This design was run with modified .lib files in place of the original ASAP7 PDK's. Gate delays, capacitances and power were changed (see the excerpt below), so these are not the results of the original ASAP7. The PDK's .lef, .gds and wire RC files are unchanged.

<file path="src/rtl/mem_request_arbiter.sv">
// Two-requester (instruction/data) memory arbiter with per-grant timeout.
// Define MEM_ARB_FAIRNESS_EN for alternating priority; default is fixed data priority.
module mem_request_arbiter #(
  parameter logic [7:0] TIMEOUT_CYCLES = 8'd200
) (
  input  logic        CLK,
  input  logic        nRST,
  input  logic        iREN,
  input  logic [31:0] iaddr,
  input  logic        dREN,
  input  logic        dWEN,
  input  logic [31:0] daddr,
  input  logic [31:0] dstore,
  input  logic [1:0]  ramstate,
  input  logic [31:0] ramload,
  output logic        iwait,
  output logic        dwait,
  output logic [31:0] iload,
  output logic [31:0] dload,
  output logic [31:0] ramaddr,
  output logic [31:0] ramstore,
  output logic        ramREN,
  output logic        ramWEN,
  output logic        timeout
);

  localparam int unsigned AW = 32;
  localparam int unsigned DW = 32;
  localparam int unsigned CW = 8;
  // FREE, BUSY and ERROR all hold the grant; only ACCESS completes it.
  localparam logic [1:0] RAM_ACCESS = 2'd2;

  typedef enum logic [1:0] {IDLE, IGRANT, DGRANT} state_t;

  state_t        state;
  state_t        next_state;
  logic [AW-1:0] lat_addr;
  logic [DW-1:0] lat_store;
  logic          lat_ren;
  logic          lat_wen;
  logic [CW-1:0] wait_cnt;
  logic          in_grant;
  logic          access;
  logic          dropped;
  logic          expired;
  logic          d_pending;
  logic          pick_data;

  assign in_grant  = (state != IDLE);
  assign access    = in_grant && (ramstate == RAM_ACCESS);
  assign dropped   = ((state == IGRANT) && !iREN) ||
                     ((state == DGRANT) && !dREN && !dWEN);
  assign expired   = in_grant && (CW'(wait_cnt + CW'(1)) == TIMEOUT_CYCLES);
  assign d_pending = dREN || dWEN;

`ifdef MEM_ARB_FAIRNESS_EN
  logic last_was_data;

  // Remembers which side completed last so a contended IDLE favours the other.
  always_ff @(posedge CLK or negedge nRST) begin
    if (!nRST) begin
      last_was_data <= 1'b0;
    end else if (access) begin
      last_was_data <= (state == DGRANT);
    end
  end

  assign pick_data = d_pending && !(iREN && last_was_data);
`else
  assign pick_data = d_pending;
`endif

  always_ff @(posedge CLK or negedge nRST) begin
    if (!nRST) begin
      state <= IDLE;
    end else begin
      state <= next_state;
    end
  end

  // Completion beats an abandoned request, which beats a timeout.
  always_comb begin
    next_state = state;
    case (state)
      IDLE: begin
        if (pick_data) begin
          next_state = DGRANT;
        end else if (iREN) begin
          next_state = IGRANT;
        end
      end
      IGRANT, DGRANT: begin
        if (access || dropped || expired) begin
          next_state = IDLE;
        end
      end
      default: next_state = IDLE;
    endcase
  end

  always_comb begin
    iwait    = 1'b1;
    dwait    = 1'b1;
    iload    = '0;
    dload    = '0;
    ramaddr  = '0;
    ramstore = '0;
    ramREN   = 1'b0;
    ramWEN   = 1'b0;
    case (state)
      IGRANT, DGRANT: begin
        ramaddr  = lat_addr;
        ramstore = lat_store;
        ramREN   = lat_ren;
        ramWEN   = lat_wen;
        if (ramstate == RAM_ACCESS) begin
          if (state == IGRANT) begin
            iwait = 1'b0;
            iload = ramload;
          end else begin
            dwait = 1'b0;
            dload = ramload;
          end
        end
      end
      default: ;
    endcase
  end

  // Request capture on grant entry, wait counting, and the timeout pulse.
  always_ff @(posedge CLK or negedge nRST) begin
    if (!nRST) begin
      lat_addr  <= '0;
      lat_store <= '0;
      lat_ren   <= 1'b0;
      lat_wen   <= 1'b0;
      wait_cnt  <= '0;
      timeout   <= 1'b0;
    end else begin
      timeout <= in_grant && !access && !dropped && expired;
      if (!in_grant && (next_state == DGRANT)) begin
        lat_addr  <= daddr;
        lat_store <= dstore;
        lat_ren   <= dREN && !dWEN;
        lat_wen   <= dWEN;
        wait_cnt  <= '0;
      end else if (!in_grant && (next_state == IGRANT)) begin
        lat_addr  <= iaddr;
        lat_store <= '0;
        lat_ren   <= 1'b1;
        lat_wen   <= 1'b0;
        wait_cnt  <= '0;
      end else if (next_state == IDLE) begin
        lat_addr  <= '0;
        lat_store <= '0;
        lat_ren   <= 1'b0;
        lat_wen   <= 1'b0;
        wait_cnt  <= '0;
      end else begin
        wait_cnt <= CW'(wait_cnt + CW'(1));
      end
    end
  end

endmodule

</file>
<file path="config.mk">
export PLATFORM = asap7
export DESIGN_NAME = mem_request_arbiter
export DESIGN_NICKNAME = d
export VERILOG_FILES = /design/src/rtl/mem_request_arbiter.sv
export SDC_FILE = /design/constraint.sdc
export NUM_CORES = 1
export LEC_CHECK = 0
export BC_NLDM_LIB_FILES = /design/modified/asap7sc7p5t_AO_RVT_FF_nldm_211120.lib /design/modified/asap7sc7p5t_INVBUF_RVT_FF_nldm_220122.lib /design/modified/asap7sc7p5t_OA_RVT_FF_nldm_211120.lib /design/modified/asap7sc7p5t_SIMPLE_RVT_FF_nldm_211120.lib /design/modified/asap7sc7p5t_SEQ_RVT_FF_nldm_220123.lib
export CORE_AREA = 1 1 17.2 17.4
export CORNER = BC
export DETAILED_ROUTE_END_ITERATION = 8
export DIE_AREA = 0 0 18.2 18.4
export DONT_BUFFER_PORTS = 1
export PLACE_DENSITY = 0.48
export SETUP_SLACK_MARGIN = 20.0
export SKIP_CTS_REPAIR_TIMING = 1
export SKIP_LAST_GASP = 1
export SLEW_MARGIN = 20
export SYNTH_ARGS = -nofsm -noshare
export SYNTH_HDL_FRONTEND = slang
export SYNTH_SLANG_ARGS = --single-unit
</file>
<file path="constraint.sdc">
# times in ps, capacitances in fF
create_clock -name CLK -period 210 [get_ports CLK]
set_clock_uncertainty 10 [all_clocks]
set_input_delay 42 -clock CLK [delete_from_list [all_inputs] [get_ports CLK]]
set_output_delay 42 -clock CLK [all_outputs]
set_load 2 [all_outputs]
</file>
<file path="asap7_excerpts/config.mk">
# Some lines of asap7/config.mk
# The design's config.mk overrides what is set with ?=.
export DONT_USE_CELLS          = *x1p*_ASAP7* *xp*_ASAP7*
export DONT_USE_CELLS          += SDF* ICG*
export MIN_ROUTING_LAYER       ?= M2
export MIN_CLK_ROUTING_LAYER   ?= M4
export MAX_ROUTING_LAYER       ?= M7
</file>
<file path="asap7_excerpts/tech.lef">
# Some lines of asap7/lef/asap7_tech_1x_201209.lef
LAYER M1
  TYPE ROUTING ;
  DIRECTION VERTICAL ;
  PITCH 0.036 ;
  WIDTH 0.018 ;
END M1
LAYER M2
  TYPE ROUTING ;
  DIRECTION HORIZONTAL ;
  WIDTH 0.018 ;
  PITCH 0.045 0.036 ;
END M2
LAYER M3
  TYPE ROUTING ;
  DIRECTION VERTICAL ;
  PITCH 0.036 ;
  WIDTH 0.018 ;
END M3
LAYER M4
  TYPE ROUTING ;
  DIRECTION HORIZONTAL ;
  PITCH 0.048 ;
  WIDTH 0.024 ;
END M4
LAYER M5
  TYPE ROUTING ;
  DIRECTION VERTICAL ;
  PITCH 0.048 ;
  WIDTH 0.024 ;
END M5
LAYER M6
  TYPE ROUTING ;
  DIRECTION HORIZONTAL ;
  PITCH 0.064 ;
  WIDTH 0.032 ;
END M6
LAYER M7
  TYPE ROUTING ;
  DIRECTION VERTICAL ;
  PITCH 0.064 ;
  WIDTH 0.032 ;
  TYPE ROUTING ;
  DIRECTION VERTICAL ;
END M7
# Some lines of asap7/lef/asap7sc7p5t_28_R_1x_220121a.lef
SITE asap7sc7p5t
  CLASS CORE ;
  SIZE 0.054 BY 0.270 ;
END asap7sc7p5t
</file>
<file path="asap7_excerpts/setRC.tcl">
# Some lines of asap7/setRC.tcl
# Resistance in kohm and capacitance in fF, per um of wire. Final timing uses extracted values instead.
set_layer_rc -layer M2 -resistance 4.62311E-02 -capacitance 1.84542E-01
set_layer_rc -layer M3 -resistance 3.63251E-02 -capacitance 1.53955E-01
set_layer_rc -layer M4 -resistance 2.03083E-02 -capacitance 1.89434E-01
set_layer_rc -layer M5 -resistance 1.93005E-02 -capacitance 1.71593E-01
set_layer_rc -layer M6 -resistance 1.18619E-02 -capacitance 1.76146E-01
set_layer_rc -layer M7 -resistance 1.25311E-02 -capacitance 1.47030E-01
set_wire_rc -signal -resistance 3.23151E-02 -capacitance 1.73323E-01
set_wire_rc -clock -resistance 5.13971E-02 -capacitance 1.44549E-01
</file>
<file path="asap7_excerpts/modified/cells.lib">
/* Modified .lib (not the original ASAP7 values) */
/* An excerpt, not the whole library; the values are the modified ones that the flow read. Cells:
   for some kinds of gate, the type with the most total area after synthesis. Some cells of the
   worst setup path after synthesis are included. Some of that path's arcs have their delay table,
   with only the index points near the path's slews and loads. The other tables are samples, cut to
   their first index points. All files have the units and conditions of the first. Everything else
   is left out. */
/* /design/modified/asap7sc7p5t_AO_RVT_FF_nldm_211120.lib (modified) */
library (asap7sc7p5t_AO_RVT_FF_nldm_211120) {
  delay_model : table_lookup;
  capacitive_load_unit (1,ff);
  leakage_power_unit : "1pW";
  time_unit : "1ps";
  voltage_unit : "1V";
  nom_voltage : 0.77;
  lu_table_template (delay_template_7x7_x1) {
    variable_1 : input_net_transition;
    variable_2 : total_output_net_capacitance;
  }
  power_lut_template (power_template_7x7_x1) {
    variable_1 : input_transition_time;
    variable_2 : total_output_net_capacitance;
  }
  cell (AO32x1_ASAP7_75t_R) {
    area : 0.11664;
    leakage_power () {
      value : 67.2709;
    }
    pin (Y) {
      direction : output;
      function : "(A1 * A2 * A3) + (B1 * B2)";
      timing () {
        related_pin : "A1";
        timing_sense : positive_unate;
        timing_type : combinational;
        cell_rise (delay_template_7x7_x1) {
          index_1 ("5, 10");
          index_2 ("0.72, 1.44, 2.88");
          values ( \
            "12.3424, 14.3121, 17.6674", \
            "13.339, 15.3043, 18.6655" \
          );
        }
      }
      internal_power () {
        related_pin : "B2";
        when : "(!A1 * !A2 * !A3 * B1)";
        rise_power (power_template_7x7_x1) {
          index_1 ("5, 10");
          index_2 ("0.72, 1.44");
          values ( \
            "0.230325, 0.238704", \
            "0.22377, 0.231564" \
          );
        }
      }
    }
    pin (A1) {
      direction : input;
      capacitance : 0.628204;
    }
    pin (A2) {
      direction : input;
      capacitance : 0.530803;
    }
    pin (A3) {
      direction : input;
      capacitance : 0.584716;
    }
    pin (B1) {
      direction : input;
      capacitance : 0.549077;
    }
    pin (B2) {
      direction : input;
      capacitance : 0.500691;
    }
  }
}
/* /design/modified/asap7sc7p5t_INVBUF_RVT_FF_nldm_220122.lib (modified) */
library (asap7sc7p5t_INVBUF_RVT_FF_nldm_211120) {
  lu_table_template (delay_template_7x7_x1) {
    variable_1 : input_net_transition;
    variable_2 : total_output_net_capacitance;
  }
  cell (BUFx2_ASAP7_75t_R) {
    area : 0.0729;
    leakage_power () {
      value : 120.9;
    }
    pin (Y) {
      direction : output;
      function : "A";
      timing () {
        related_pin : "A";
        timing_sense : positive_unate;
        timing_type : combinational;
        cell_rise (delay_template_7x7_x1) {
          index_1 ("20, 40, 80");
          index_2 ("2.88, 5.76");
          values ( \
            "18.2362, 22.0838", \
            "21.793, 25.6533", \
            "26.4154, 30.3659" \
          );
        }
      }
    }
    pin (A) {
      direction : input;
      capacitance : 0.513567;
    }
  }
  cell (INVx1_ASAP7_75t_R) {
    area : 0.04374;
    leakage_power () {
      value : 33.2685;
    }
    pin (Y) {
      direction : output;
      function : "!A";
      timing () {
        related_pin : "A";
        timing_sense : negative_unate;
        timing_type : combinational;
        cell_rise (delay_template_7x7_x1) {
          index_1 ("5, 10");
          index_2 ("0.72, 1.44");
          values ( \
            "3.86104, 5.32916", \
            "4.9598, 6.57931" \
          );
        }
      }
    }
    pin (A) {
      direction : input;
      capacitance : 0.738413;
    }
  }
}
/* /design/modified/asap7sc7p5t_OA_RVT_FF_nldm_211120.lib (modified) */
library (asap7sc7p5t_OA_RVT_FF_nldm_211120) {
  lu_table_template (delay_template_7x7_x1) {
    variable_1 : input_net_transition;
    variable_2 : total_output_net_capacitance;
  }
  cell (OAI21x1_ASAP7_75t_R) {
    area : 0.11664;
    leakage_power () {
      value : 112.637;
    }
    pin (Y) {
      direction : output;
      function : "(!A1 * !A2) + (!B)";
      timing () {
        related_pin : "A1";
        timing_sense : negative_unate;
        timing_type : combinational;
        cell_rise (delay_template_7x7_x1) {
          index_1 ("5, 10, 20");
          index_2 ("0.72, 1.44");
          values ( \
            "9.83509, 12.3067", \
            "11.7771, 14.2099", \
            "15.0181, 18.0271" \
          );
        }
      }
    }
    pin (A1) {
      direction : input;
      capacitance : 0.978976;
    }
    pin (A2) {
      direction : input;
      capacitance : 0.852347;
    }
    pin (B) {
      direction : input;
      capacitance : 1.08932;
    }
  }
}
/* /design/modified/asap7sc7p5t_SIMPLE_RVT_FF_nldm_211120.lib (modified) */
library (asap7sc7p5t_SIMPLE_RVT_FF_nldm_250407) {
  lu_table_template (delay_template_7x7) {
    variable_1 : input_net_transition;
    variable_2 : total_output_net_capacitance;
  }
  power_lut_template (power_template_7x7) {
    variable_1 : input_transition_time;
    variable_2 : total_output_net_capacitance;
  }
  cell (AND2x2_ASAP7_75t_R) {
    area : 0.08748;
    cell_leakage_power : 138.912;
    leakage_power () {
      value : 138.912;
    }
    pin (Y) {
      direction : output;
      function : "(A * B)";
      timing () {
        related_pin : "A";
        timing_sense : positive_unate;
        timing_type : combinational;
        cell_rise (delay_template_7x7) {
          index_1 ("40, 80, 160");
          index_2 ("1.44, 2.88, 5.76");
          values ( \
            "26.263, 29.6566, 35.4833", \
            "30.7361, 34.2395, 40.1507", \
            "35.8979, 39.6359, 45.7162" \
          );
        }
      }
      timing () {
        related_pin : "B";
        timing_sense : positive_unate;
        timing_type : combinational;
        cell_rise (delay_template_7x7) {
          index_1 ("10, 20");
          index_2 ("1.44, 2.88");
          values ( \
            "21.1298, 24.4304", \
            "24.6497, 27.9486" \
          );
        }
      }
      internal_power () {
        related_pin : "B";
        rise_power (power_template_7x7) {
          index_1 ("5, 10");
          index_2 ("1.44, 2.88, 5.76");
          values ( \
            "0.860436, 0.889169, 0.916825", \
            "0.847426, 0.872541, 0.902995" \
          );
        }
      }
    }
    pin (A) {
      direction : input;
      capacitance : 0.463732;
    }
    pin (B) {
      direction : input;
      capacitance : 0.473149;
    }
  }
  cell (AND3x1_ASAP7_75t_R) {
    area : 0.08748;
    pin (Y) {
      direction : output;
      function : "(A * B * C)";
      timing () {
        related_pin : "C";
        timing_sense : positive_unate;
        timing_type : combinational;
        cell_rise (delay_template_7x7) {
          index_1 ("10, 20");
          index_2 ("2.88, 5.76");
          values ( \
            "32.8137, 43.3627", \
            "34.4232, 44.9917" \
          );
        }
      }
    }
    pin (A) {
      direction : input;
      capacitance : 0.535724;
    }
    pin (B) {
      direction : input;
      capacitance : 0.502207;
    }
    pin (C) {
      direction : input;
      capacitance : 0.529242;
    }
  }
  cell (NAND2x1_ASAP7_75t_R) {
    area : 0.08748;
    cell_leakage_power : 110.264;
    leakage_power () {
      value : 110.264;
    }
    pin (Y) {
      direction : output;
      function : "(!A) + (!B)";
      timing () {
        related_pin : "A";
        timing_sense : negative_unate;
        timing_type : combinational;
        cell_rise (delay_template_7x7) {
          index_1 ("5, 10");
          index_2 ("0.72, 1.44, 2.88");
          values ( \
            "6.97945, 8.78148, 12.2844", \
            "8.45458, 10.2674, 13.7941" \
          );
        }
      }
    }
    pin (A) {
      direction : input;
      capacitance : 1.01424;
    }
    pin (B) {
      direction : input;
      capacitance : 1.01572;
    }
  }
  cell (NOR2x1_ASAP7_75t_R) {
    area : 0.08748;
    cell_leakage_power : 63.7633;
    leakage_power () {
      value : 63.7633;
    }
    pin (Y) {
      direction : output;
      function : "(!A * !B)";
      timing () {
        related_pin : "A";
        timing_sense : negative_unate;
        timing_type : combinational;
        cell_rise (delay_template_7x7) {
          index_1 ("5, 10, 20");
          index_2 ("0.72, 1.44, 2.88");
          values ( \
            "8.30596, 10.6185, 15.1415", \
            "9.79789, 12.1842, 16.7298", \
            "11.72, 14.5651, 19.616" \
          );
        }
      }
    }
    pin (A) {
      direction : input;
      capacitance : 1.15481;
    }
    pin (B) {
      direction : input;
      capacitance : 1.17044;
    }
  }
  cell (OR3x1_ASAP7_75t_R) {
    area : 0.08748;
    cell_leakage_power : 58.9734;
    leakage_power () {
      value : 58.9734;
    }
    pin (Y) {
      direction : output;
      function : "(A) + (B) + (C)";
      timing () {
        related_pin : "A";
        timing_sense : positive_unate;
        timing_type : combinational;
        cell_rise (delay_template_7x7) {
          index_1 ("5, 10");
          index_2 ("0.72, 1.44");
          values ( \
            "7.98842, 9.65288", \
            "9.11376, 10.7803" \
          );
        }
      }
    }
    pin (A) {
      direction : input;
      capacitance : 0.673306;
    }
    pin (B) {
      direction : input;
      capacitance : 0.631583;
    }
    pin (C) {
      direction : input;
      capacitance : 0.665656;
    }
  }
  cell (TIEHIx1_ASAP7_75t_R) {
    area : 0.04374;
    cell_leakage_power : 1.41835;
    leakage_power () {
      value : 1.41835;
    }
    pin (H) {
      direction : output;
      function : "1";
    }
  }
  cell (XOR2x2_ASAP7_75t_R) {
    area : 0.16038;
    cell_leakage_power : 143.525;
    leakage_power () {
      value : 143.525;
    }
    pin (Y) {
      direction : output;
      function : "(A * !B) + (!A * B)";
      timing () {
        related_pin : "A";
        timing_sense : non_unate;
        timing_type : combinational;
        cell_rise (delay_template_7x7) {
          index_1 ("5, 10, 20");
          index_2 ("1.44, 2.88");
          values ( \
            "21.1238, 23.4879", \
            "22.4656, 24.8335", \
            "24.7992, 27.1691" \
          );
        }
      }
    }
    pin (A) {
      direction : input;
      capacitance : 1.04562;
    }
    pin (B) {
      direction : input;
      capacitance : 1.13583;
    }
  }
}
/* /design/modified/asap7sc7p5t_SEQ_RVT_FF_nldm_220123.lib (modified) */
library (asap7sc7p5t_SEQ_RVT_FF_nldm_220123) {
  lu_table_template (delay_template_7x7) {
    variable_1 : input_net_transition;
    variable_2 : total_output_net_capacitance;
  }
  power_lut_template (passive_power_template_7x1) {
    variable_1 : input_transition_time;
  }
  cell (DFFASRHQNx1_ASAP7_75t_R) {
    area : 0.37908;
    leakage_power () {
      value : 253.592;
    }
    pin (QN) {
      direction : output;
      function : "IQN";
      timing () {
        related_pin : "CLK";
        timing_sense : non_unate;
        timing_type : rising_edge;
        cell_rise (delay_template_7x7) {
          index_1 ("5, 10, 20");
          index_2 ("1.44, 2.88, 5.76");
          values ( \
            "48.571, 55.5665, 67.1801", \
            "50.4012, 57.4001, 69.0113", \
            "53.651, 60.6493, 72.2641" \
          );
        }
      }
    }
    pin (CLK) {
      direction : input;
      capacitance : 0.588688;
      internal_power () {
        when : "(!D * !RESETN * !SETN * !QN)";
        rise_power (passive_power_template_7x1) {
          index_1 ("5, 10");
          values ( \
            "0.357915, 0.352736" \
          );
        }
      }
    }
    pin (D) {
      direction : input;
      capacitance : 0.729412;
    }
    pin (RESETN) {
      direction : input;
      capacitance : 0.939404;
    }
    pin (SETN) {
      direction : input;
      capacitance : 1.36242;
    }
    ff (IQN,IQNN) {
      clear : "!SETN";
      clocked_on : "CLK";
      next_state : "!D";
      preset : "!RESETN";
    }
  }
}
</file>
(results with the modified .lib)
Use of the excerpt's cells after synthesis
{ "synth_cells_by_type": {"columns": ["cell_type", "count", "total_area_um2"], "rows": [
  ["DFFASRHQNx1", 77, 29.189],
  ["AO32x1", 66, 7.698],
  ["AND2x2", 68, 5.949],
  ["NOR2x1", 56, 4.899],
  ["BUFx2", 29, 2.114],
  ["XOR2x2", 4, 0.642],
  ["AND3x1", 7, 0.612],
  ["INVx1", 13, 0.569],
  ["OR3x1", 5, 0.437],
  ["OAI21x1", 3, 0.350],
  ["NAND2x1", 1, 0.087],
  ["TIEHIx1", 1, 0.044],
  ["types not in the excerpt (17)", 113, 11.795],
  ["total", 443, 64.385]
]} }

Cell delays on the worst setup path before layout
No wires, ideal clock.
{ "synth_launch": {"kind": "reg-to-output", "launch_clk_at_ps": 0.0} }
{ "synth_arcs": {"columns": ["cell_type", "pins", "edge_in_out", "input_slew_ps", "fanout", "output_load_fF", "cell_delay_ps"], "rows": [
  ["DFFASRHQNx1", "CLK -> QN", "rise -> rise", 0.0, 6, 5.43, 64.0],
  ["AND2x2", "A -> Y", "rise -> rise", 50.4, 2, 1.15, 26.7],
  ["AND3x1", "C -> Y", "rise -> rise", 11.2, 6, 2.96, 33.3],
  ["BUFx2", "A -> Y", "rise -> rise", 28.8, 10, 4.99, 22.6],
  ["AND2x2", "B -> Y", "rise -> rise", 17.1, 1, 2.00, 24.9]
]} }
{ "synth_capture": {"arrival_time_ps": 171.6, "t_required_ps": 158.0, "slack_ps": -13.6} }

(results with the modified .lib)
==> reports/qor.csv <==
stage,metric,value,unit
run_status,status,finished with violations,
run_status,violations,"negative hold slack, negative setup slack",
critical_path,cp.arrival,217,ps
timing,tightest_slew,151.0,ps
floorplan,num_rows,60,
power,switching_share,35.13,%
clock_tree,cts_sinks,77,
timing,max-slew-margin-rel,52.81,%
clock_tree,cts_buffers,9,
timing,drv_slew,0,
route,ant_nets,0,
timing,hold_violations,37,
route,route.detailed.drc,0,
timing,fin_hold_ws,-8.887,ps
synthesis,ys.flop_type,DFFASRHQNx1,
route,drtPass1Iterations,5,
cells_and_area,area_growth_syn_to_layout,59.22,%
power,p_comb_share,61.1,%
floorplan,fp.dieH,18.40,µm
route,wl,2222,µm
cells_and_area,final_common_cell,BUFx2,
synthesis,synth-seq-cells,77,
critical_path,cp_max_fo,8,
synthesis,syn_avg_cell_area,0.1453,µm²
synthesis,syn_area,64.39,µm²
critical_path,worstPathRequired,158,ps
flow_run,maxCapViolCount,0,
route,wire_per_inst,2.563,µm
min_path,hold_class,primary input to register,
global_route,grt_overflow,0,
clock_tree,h-tree-depth,3,
timing,fin_crit,268.8,ps
cells_and_area,final_cell_mix,"BUFx2, DFFASRHQNx1, TIEHIx1",
floorplan,start_util,24.62,%
route,drt_iter0_drc,217,
global_route,grt_max_degree,78,
synthesis,yosys_warnings,1,
clock_tree,ctsLongestPathBuffers,2,
floorplan,core,261.6,µm²
cells_and_area,fin_area,102.5,µm²
power,ir_worst_vdd,16.57,mV
placement,dpl.hpwl,1413,µm
timing,fin_ws,-58.81,ps
power,p_seq_share,25.5,%
route,vias,6072,
cells_and_area,antenna_cells,0,
synthesis,synthDistinctLibCells,29,
global_route,grt_pass1_wl,2693,µm
placement,io_buffers,0,
critical_path,crit_path_start_kind,register,
synthesis,netlist_instances,443,
global_route,grtUsageTotal,6.394,%
critical_path,critPathCaptureType,output pin,
synthesis,async_flop_share,100.0,%
timing,rsz0062_at_grt,yes,
power,intPower,2.709,mW
synthesis,yosysSeqAreaShare,45.34,%
cells_and_area,fin_nets,878,
clock_tree,clk_latency,45,ps
timing,setup_viol,207,
floorplan,dieArea,334.9,µm²
critical_path,crit_type,register to output pin,
floorplan,io_pins,268,
global_route,grt_pass1_vias,4877,
power,clkPwrFrac,13.4,%
placement,dpl-instance-area,77.94,µm²
timing,tns,-8236,ps
floorplan,die_w,18.20,µm
cells_and_area,drive_gt1_share,56.22,%
timing,fin_crit_sh,128.0,%
power,p_leak,84.46,nW
power,p_sw,1.467,mW
timing,max_freq,3720,MHz
placement,gp_congestion,0.6128,
clock_tree,root_buffer,BUFx4,
clock_tree,cts_tree,built,
power,fin_total_pwr,4.176,mW
route,viasPerCell,7.003,
power,power.density,40740,nW/µm²
placement,dpl_worst_slack,-8.323,ps
clock_tree,clkTransAtPathRegs,20,ps
## routing by layer
layer	vias to the layer above	routed length [µm]	share of wire (%)	GRT usage, %
M5	0	133	6.0	3.025
M6	0	0	0	0
M3	582	1019	46	11.29
M2	3220	717	32	13.44
M1	2134	-	-	-
M7	-	0	0	0
M4	136	352	16	4.154
## per-stage QoR
stage,cells,utilization (%)
global route,867,39.19
detailed placement,663,29.80
global placement,663,29.80
finish,867,39.19
floorplan,519,-
CTS,678,30.75
## logic make-up after synthesis
group / share of synthesized area [%]
AO/OA/AOI/OAI: 17.46
flip-flops: 45.34
buffers and inverters: 7.337
XOR/XNOR: 1.517
other: 0.06793
AND/OR/NAND/NOR: 28.28
## path summary, 6_finish.rpt
check,cells after the start,to,startpoint,slack (ps)
setup / recovery,5,iload[20],state[1],-59
hold / removal,2,lat_store[10],dstore[10],-9
setup reg to reg,9,lat_addr[23],state[1],-26
hold reg to reg,2,lat_store[12],lat_store[12],55
max in group asynchronous,3,lat_addr[30],nRST,140
min in group asynchronous,3,lat_addr[31],nRST,1
## synth_stat cells, drive strengths merged (2+ instances only)
library cell	number	area, µm²
AND2	69	6.094
AND3	7	0.6124
AND4	39	3.980
AND5	2	0.2333
AO21	34	2.974
AO32	66	7.698
BUF	48	4.155
DFFASRHQN	77	29.19
INV	13	0.5686
NOR2	66	6.357
OAI21	3	0.3499
OR3	6	0.5395
XNOR2	2	0.3353
XOR2	4	0.6415
## power groups by stage
stage | logic (mW) | clock network [mW] | registers [mW]
6_report | 2.55 | 0.561 | 1.06
5_1_grt | 2.63 | 0.586 | 1.07
3_5_place_dp | 1.94 | 0 | 1.07
4_1_cts | 1.95 | 0.569 | 1.05
3_3_place_gp | 1.93 | 0 | 1.06
2_1_floorplan | 1.66 | 0 | 1.06
## registers in the layout (all words and copies together) (netlist names)
name       flops
lat_addr      32
lat_ren        1
lat_store     32
lat_wen        1
state          2
timeout        1
wait_cnt       8
## final cells by class
class | instances | area [µm²]
Clock inverter | 3 | 0.2624
Multi-Input combinational cell | 305 | 37.44
Timing Repair Buffer | 260 | 25.89
Tap cell | 120 | 3.499
Inverter | 13 | 0.6269
Tie cell | 77 | 3.368
Fill cell | 1136 | 159.1
Clock buffer | 12 | 2.231
Sequential cell | 77 | 29.19
## critical path: stages, from the launching register on
cell,delay [ps]
DFFASRHQNx1,53
BUFx3,16
BUFx6f,11
AND4x2,44
BUFx4f,21
AND2x4,22
No activity file was read; power rests on OpenSTA's default activity.
